### config.mk
export PLATFORM = ihp-sg13g2
export DESIGN_NAME = lot_occupancy_counter
export DESIGN_NICKNAME = d
export VERILOG_FILES = /design/src/rtl/lot_occupancy_counter.sv
export SDC_FILE = /design/constraint.sdc
export NUM_CORES = 1
export LEC_CHECK = 0
export ABC_AREA = 1
export BUFFER_PORTS_ARGS = -buffer_cell sg13g2_buf_4
export CAP_MARGIN = 40
export CORE_AREA = 35 35 98 101
export DETAILED_ROUTE_END_ITERATION = 12
export DIE_AREA = 0 0 133 136
export GPL_TIMING_DRIVEN = 0
export SETUP_SLACK_MARGIN = 0.4
export SYNTH_ARGS = -nofsm -noshare
export SYNTH_HDL_FRONTEND = slang
export SYNTH_SLANG_ARGS = --single-unit
### constraint.sdc
create_clock -name clk -period 1.3 [get_ports clk]
set_clock_uncertainty 0.2 [all_clocks]
set_input_delay 0.13 -clock clk [delete_from_list [all_inputs] [get_ports clk]]
set_output_delay 0.13 -clock clk [all_outputs]
set_load 0.03 [all_outputs]
### src/rtl/lot_occupancy_counter.sv
// Lot occupancy counter: saturating up/down count of cars with full/empty and sticky error flags.
// Define OCCUPANCY_BCD_EN to add a serial double-dabble converter that drives two BCD digits.
module lot_occupancy_counter #(
  parameter int CAPACITY = 99,
  parameter int CNT_W    = 7
) (
  input  logic             clk,
  input  logic             reset_n,
  input  logic             enter,
  input  logic             exit,
  input  logic             clear,
  output logic [CNT_W-1:0] count,
  output logic             full,
  output logic             empty,
  output logic             overflow,
  output logic             underflow
`ifdef OCCUPANCY_BCD_EN
  ,
  output logic [3:0]       bcd_tens,
  output logic [3:0]       bcd_ones,
  output logic             bcd_valid
`endif
);

  localparam logic [CNT_W-1:0] CAP_C = CNT_W'(CAPACITY);

  logic             enter_d_reg, exit_d_reg;
  logic             enter_ev, exit_ev;
  logic [CNT_W-1:0] count_reg, count_next;
  logic             overflow_reg, overflow_next;
  logic             underflow_reg, underflow_next;

  assign enter_ev = enter & ~enter_d_reg;
  assign exit_ev  = exit & ~exit_d_reg;

  always_comb begin
    count_next     = count_reg;
    overflow_next  = overflow_reg;
    underflow_next = underflow_reg;
    if (clear) begin
      count_next     = '0;
      overflow_next  = 1'b0;
      underflow_next = 1'b0;
    end else if (enter_ev && exit_ev) begin
      // Simultaneous entry and exit cancel out, even at the limits.
      count_next = count_reg;
    end else if (enter_ev) begin
      if (count_reg < CAP_C) count_next = count_reg + CNT_W'(1);
      else                   overflow_next = 1'b1;
    end else if (exit_ev) begin
      if (count_reg != '0) count_next = count_reg - CNT_W'(1);
      else                 underflow_next = 1'b1;
    end
  end

  always_ff @(posedge clk or negedge reset_n) begin
    if (!reset_n) begin
      enter_d_reg   <= 1'b0;
      exit_d_reg    <= 1'b0;
      count_reg     <= '0;
      overflow_reg  <= 1'b0;
      underflow_reg <= 1'b0;
    end else begin
      enter_d_reg   <= enter;
      exit_d_reg    <= exit;
      count_reg     <= count_next;
      overflow_reg  <= overflow_next;
      underflow_reg <= underflow_next;
    end
  end

  assign count     = count_reg;
  assign full      = (count_reg == CAP_C);
  assign empty     = (count_reg == '0);
  assign overflow  = overflow_reg;
  assign underflow = underflow_reg;

`ifdef OCCUPANCY_BCD_EN
  localparam int SR_W = CNT_W + 8;
  localparam int IT_W = $clog2(CNT_W + 1);
  localparam logic [IT_W-1:0] LAST_IT = IT_W'(CNT_W - 1);

  typedef enum logic [1:0] {BCD_IDLE, BCD_SHIFT, BCD_DONE} bcd_state_t;

  bcd_state_t       state_reg, state_next;
  logic [SR_W-1:0]  shift_reg, shift_next, shift_adj;
  logic [CNT_W-1:0] last_conv_reg, last_conv_next;
  logic [IT_W-1:0]  iter_reg, iter_next;
  logic [3:0]       tens_reg, tens_next, ones_reg, ones_next;
  logic             valid_reg, valid_next;

  // Shift register layout: {tens, ones, binary}; each BCD nibble gets its add-3 correction.
  assign shift_adj[CNT_W-1:0] = shift_reg[CNT_W-1:0];
  for (genvar gi = 0; gi < 2; gi++) begin : g_nib
    logic [3:0] nib;
    assign nib = shift_reg[CNT_W+4*gi +: 4];
    assign shift_adj[CNT_W+4*gi +: 4] = (nib >= 4'd5) ? nib + 4'd3 : nib;
  end

  always_comb begin
    state_next     = state_reg;
    shift_next     = shift_reg;
    last_conv_next = last_conv_reg;
    iter_next      = iter_reg;
    tens_next      = tens_reg;
    ones_next      = ones_reg;
    valid_next     = valid_reg;
    case (state_reg)
      BCD_IDLE: begin
        if (count_reg != last_conv_reg) begin
          shift_next     = {8'd0, count_reg};
          last_conv_next = count_reg;
          iter_next      = '0;
          valid_next     = 1'b0;
          state_next     = BCD_SHIFT;
        end
      end
      BCD_SHIFT: begin
        shift_next = {shift_adj[SR_W-2:0], 1'b0};
        iter_next  = iter_reg + IT_W'(1);
        if (iter_reg == LAST_IT) state_next = BCD_DONE;
      end
      BCD_DONE: begin
        tens_next  = shift_reg[CNT_W+4 +: 4];
        ones_next  = shift_reg[CNT_W +: 4];
        // Stay invalid if the count moved mid-conversion; IDLE re-converts next cycle.
        valid_next = (count_reg == last_conv_reg);
        state_next = BCD_IDLE;
      end
      default: state_next = BCD_IDLE;
    endcase
  end

  always_ff @(posedge clk or negedge reset_n) begin
    if (!reset_n) begin
      state_reg     <= BCD_IDLE;
      shift_reg     <= '0;
      last_conv_reg <= '0;
      iter_reg      <= '0;
      tens_reg      <= 4'd0;
      ones_reg      <= 4'd0;
      valid_reg     <= 1'b1;
    end else begin
      state_reg     <= state_next;
      shift_reg     <= shift_next;
      last_conv_reg <= last_conv_next;
      iter_reg      <= iter_next;
      tens_reg      <= tens_next;
      ones_reg      <= ones_next;
      valid_reg     <= valid_next;
    end
  end

  assign bcd_tens  = tens_reg;
  assign bcd_ones  = ones_reg;
  assign bcd_valid = valid_reg;
`endif

endmodule

# Word level (Yosys, flattened, before mapping)
# Index checks and enable logic that the tools add are counted.
[totals]
out_inout_bits = 11
input_bits = 5
regBits = 11
elab_cells = 43
[op_classes]
addsub = 2
bitwise_logic = 4
reduce_logical = 10
n_mux = 15
eq_ne = 6
order_cmp = 1
[ops]
columns = ["operator", "n"]
rows = [
  ["7-bit 2-to-1 mux", 6],
  ["1-bit 2-to-1 mux", 9],
  ["2-bit inequality test (second input constant)", 4],
  ["4-bit AND reduction", 2],
  ["7-bit by 1-bit adder with 7-bit output (second input constant)", 1],
  ["7-bit equality test (second input constant)", 1],
  ["7-bit zero test", 1],
  ["7-bit < comparator (second input constant)", 1],
  ["7-bit nonzero test", 1],
  ["7-bit by 1-bit subtractor with 7-bit output (second input constant)", 1],
  ["3-bit nonzero test", 2],
  ["2-bit nonzero test", 2],
  ["3-bit by 2-bit inequality test with 1-bit output (second input constant)", 1],
  ["3-bit AND reduction", 1],
  ["1-bit bitwise AND", 2],
  ["1-bit NOT", 2],
  ["1-bit logical AND", 1],
]

# Depth between registers and ports, before layout
[depth]
ltp_word = 6
ltp_mapped = 13
depth_no_buf = 13

# Worst setup path before layout
# No wires, ideal clock.
[synth_timing]
path_type = "reg2reg"
startpoint = "register count_reg[4], in the netlist count[4]"
endpoint = "register count_reg[6], in the netlist count[6]"
setup_ps = 119
n_path_buf = 1
path_slack_ps = -13
stages_incl_launch_ff = 11
arrival_ps = 994
required_ps = 981
synth_period_minus_slack_ps = 1313
cell_sequence = "dfrbpq_1 > nor3_2 > a21o_1 > nand2_1 > nand3_1 > buf_8 > nand2_2 > nor2_2 > nand2_2 > nand2b_2 > nor2b_2"
[synth_via]
elab_chain_cells = 6
elab_cells_between_ends = 13
cone_classes = "2 x add/sub; 1 x order compare; 1 x eq/ne; 6 x mux; 3 x reduce/logical"
[synth_lines]
columns = ["item", "line_no", "rtl"]
rows = [
  ["start, declared", "29", "logic [CNT_W-1:0] count_reg, count_next;"],
  ["start signal, assigned", "66", "count_reg <= count_next;"],
  ["7-bit by 1-bit subtractor with 7-bit output", "51", "if (count_reg != '0) count_next = count_reg - CNT_W'(1);"],
  ["7-bit 2-to-1 mux", "51", ""],
  ["7-bit 2-to-1 mux", "50", "end else if (exit_ev) begin"],
  ["7-bit 2-to-1 mux", "47", "end else if (enter_ev) begin"],
  ["7-bit 2-to-1 mux", "44", "end else if (enter_ev && exit_ev) begin"],
  ["7-bit 2-to-1 mux", "40", "if (clear) begin"],
]
# Several ways; a longest one is shown, not always the timed one. The select of a mux whose other input is x is not followed.
# A chain may end at the register's enable or synchronous reset.

# Final worst setup path
[layout_timing]
startpoint = "register enter_d_reg"
endpoint = "register overflow_reg, in the netlist overflow"
[layout_via]
elab_chain_cells = 5
elab_cells_between_ends = 6
cone_classes = "1 x eq/ne; 2 x bitwise; 3 x reduce/logical"
[layout_lines]
columns = ["item", "line_no", "rtl"]
rows = [
  ["start, declared", "27", "logic enter_d_reg, exit_d_reg;"],
  ["start signal, assigned", "64", "enter_d_reg <= enter;"],
  ["1-bit NOT (*)", "33", "assign enter_ev = enter & ~enter_d_reg;"],
  ["1-bit bitwise AND (*)", "33", ""],
  ["1-bit logical AND", "44", ""],
  ["2-bit inequality test (no line)", "--", ""],
  ["3-bit AND reduction (no line) (*)", "--", ""],
  ["end signal, assigned", "67", "overflow_reg <= overflow_next;"],
  ["end, declared", "30", "logic overflow_reg, overflow_next;"],
]
# Mark *: on every way between the ends. The rest lies on a longest branch, timed or not.

==> reports/summary.md <==
The tool flagged a number of max-cap violations equal to 0. Setup violations remaining at the end of the flow were counted as 10. The number of antenna diodes in the final layout is 0.

Type of element capturing the critical path: a flop. A synthesized cell averages 12.9 um^2. The tree is rooted in a sg13g2_buf_2. Derived from the worst setup path, the maximum achievable clock frequency is 721 MHz. The setup slack of the critical path after layout was -0.0871 ns. For the count of pins over their slew limit, the log shows 0. The detailed-router iteration count before antenna repair was 4; the remaining global-route overflow was 0. Across the VDD grid, the largest voltage drop is 0.00446 V. After detailed routing, the number of remaining DRC violations is 0. The worst pin sits at a relative slew slack of 90.3%. After legalization and detailed placement, the total HPWL measured 2330 um. The count of synthesis-stage warnings from yosys was 1; the port buffer count was 15. The endpoint arrival time on the critical path is 1.23 ns. The die extent in y is 136 um, and the part of the cycle the worst path needs is 107%. The depth of the CTS H-tree is 1. DRC marker count from the first detailed-route iteration: 43.

For the pin with the worst max-slew slack, the measured transition is 0.242 ns. The width of the die works out to 133 um. TritonCTS built the clock tree. For the worst-case setup slack after placement, the log shows -0.0559 ns. The library cells used most frequently in the layout, excluding fill and tap cells, are sg13g2_buf_1, sg13g2_nand2_1, sg13g2_inv_1.

Once the floorplan was initialized, standard cells occupied 35.6% of the core. The cell area that synthesis handed to floorplanning was 1360 um^2. The later pin in the worst-skew pair is clocked with a latency of 0.18 ns. Setup repair after global routing could not meet its margin everywhere. The post-route minimum period works out to 1.39 ns. In this run the cell area measured after placement is 1600 um^2. After routing, the total negative slack on setup checks comes to -0.603 ns. The finished layout holds 165 standard cells, fillers aside. Including well taps, the total number of placed cells is 121. The tools report the number of different library cells in the post-synthesis netlist as 23. Pin placement for this block handled 16 I/O pins. STA classifies the critical path startpoint as a flop. The maximum clock insertion buffer count is 2, and the sequential share of the synthesized area is 39.8%. The logs give 122 nW for the leakage dissipation and 2140 um^2 for the summed area of non-filler cells in the final layout.

Last weighted congestion value of the routability-driven placer: 0.499. The class of the tightest hold or removal check was in -> reg. The library cell used most frequently in the layout, excluding fill and tap cells, is sg13g2_buf_1.

The final count of hold timing violations is 0. After detailed routing, the average wire length per cell comes to 21.0 um. The worst-path maximum fanout works out to 6. The run finished, with violations left. After technology mapping, the gate count stands at 105. Across all layers, the routed design uses 868 vias. After clock tree synthesis, the clock-pin slew on the worst setup and hold paths is 0.08 ns.

The final reports fail on setup timing. The layout filler cell count was 222; the first-pass GRT wire length was 5360 um. The number of tapcells was 0; the global-route usage over all layers was 2.63%. Clock tree synthesis inserted a total of 3 buffers.

The initial antenna violation count was 0; the power density normalized to cell area was 723 nW/um^2. Compared with the post-synthesis result, the final layout area differs by 57.7%. The logs give 846 for the number of global-route vias before repair and 3800 um^2 for the core box area. The clock sink total came out at 11. The register with the most flip-flops in the layout has 7 of them. The share of cells above drive strength 1 came out at 35.2%. The die covers 18100 um^2. The critical path in this run is classified as reg -> reg.

When the netlist entered floorplanning its net count stood at 110. The maximum number of pins on one net before global-route repair is 9. Once detail routing completed, the nets flagged for antenna violations numbered 0. The number of max-fanout violations in the final report was 0. The logs give 171 for the final layout net count and 1.14 ns for the data required time of the worst path. After detailed routing, the total wire length is 3470 um. Row generation in the floorplan step produced 16 rows. The number of register bits inferred by synthesis was 11; the via density per instance was 5.26.
[report_power, final]
| part | switching, mW | total, mW | internal (mW) |
|---|---|---|---|
| logic | 0.386 | 0.801 | 0.415 |
| clock network | 0.0786 | 0.127 | 0.0487 |
| registers | 0.0521 | 0.617 | 0.565 |
[worst paths after layout]
kind | from | to | slack [ns] | depth (start not counted)
hold reg to reg | overflow | overflow | 0.11 | 2
setup / recovery | enter_d_reg | overflow | -0.09 | 11
min in group asynchronous | reset_n | enter_d_reg | 0.19 | 2
setup reg to reg | enter_d_reg | overflow | -0.09 | 11
max in group asynchronous | reset_n | underflow | 0.49 | 2
hold / removal | clear | count[6] | 0.009 | 4
[cell type report]
| type | count | area [um^2] | area share (%) |
|---|---|---|---|
| inverter | 21 | 136 | 6.37 |
| multi-input combinational | 72 | 695 | 32.5 |
| clock inverter | 1 | 5.44 | 0.255 |
| sequential | 11 | 553 | 25.9 |
| clock buffer | 3 | 27.2 | 1.27 |
| buffer | 1 | 23.6 | 1.10 |
| timing repair buffer | 56 | 697 | 32.6 |
[critical path, stage by stage, from the launching register on]
cell and delay (ns):
sg13g2_dfrbpq_2 0.21, sg13g2_nor2_2 0.16, sg13g2_inv_4 0.08, sg13g2_a21oi_2 0.09
sg13g2_buf_1 0.09, sg13g2_buf_1 0.06, sg13g2_buf_1 0.06, sg13g2_buf_1 0.07
sg13g2_buf_1 0.06, sg13g2_buf_1 0.06, sg13g2_nand2b_1 0.06, sg13g2_a21oi_1 0.06
[stage by stage]
| stage | util, % | hold slack (ns) | total power [mW] |
|---|---|---|---|
| global placement | 41.9 | 0.0320 | 1.16 |
| floorplan | - | -0.0378 | 0.987 |
| detailed placement | 42.1 | 0.0340 | 1.17 |
| finish | 56.2 | 0.00859 | 1.55 |
| CTS | 52.0 | 0.00879 | 1.42 |
| global route | 56.2 | 0.0133 | 1.63 |
[per-layer routing]
metal / vias to the layer above / routed length, um / track usage, %
Metal1: 456 / - / -
Metal2: 391 / 1960 / 7.05
Metal3: 21 / 1430 / 3.85
Metal5: - / 0 / 0
Metal4: 0 / 89 / 0
[cell families after synthesis]
| family | Yosys count | synth area share, % |
|---|---|---|
| AO/OA/AOI/OAI | 11 | 8.03 |
| flip-flops | 11 | 39.8 |
| buffers and inverters | 22 | 11.2 |
| AND/OR/NAND/NOR | 59 | 38.8 |
| XOR/XNOR | 2 | 2.14 |
[synth_stat cells]
library cell,count,share of area (%)
sg13g2_dfrbpq_1,11,40
sg13g2_nand2_2,5,4.0
sg13g2_nor3_2,1,1.2
sg13g2_and2_1,1,0.67
sg13g2_o21ai_1,7,4.7
sg13g2_nand3_1,9,6.0
sg13g2_nor2b_2,1,0.94
sg13g2_inv_2,2,1.1
sg13g2_inv_4,2,1.6
sg13g2_nor2_1,5,2.7
sg13g2_a21oi_1,2,1.3
sg13g2_nor2_2,4,3.2
sg13g2_nor3_1,4,2.7
sg13g2_xor2_1,2,2.1
sg13g2_nand3b_1,2,1.9
sg13g2_nand2b_2,1,1.1
sg13g2_inv_1,17,6.8
sg13g2_a21oi_2,1,1.1
sg13g2_nor2b_1,1,0.67
sg13g2_a21o_1,1,0.94
sg13g2_buf_8,1,1.7
sg13g2_nand2b_1,3,2.0
sg13g2_nand2_1,22,12
[timing repair]
action | 4_1_cts | 5_1_grt
setup buffers | 29 | 7
endpoints found under the hold margin | 8 | 0
endpoints found under the setup margin | 11 | 16
hold buffers | 4 | 0
pin swaps | 11 | 13
gates resized for setup | 10 | 17
No activity file was read; power rests on OpenSTA's default activity.
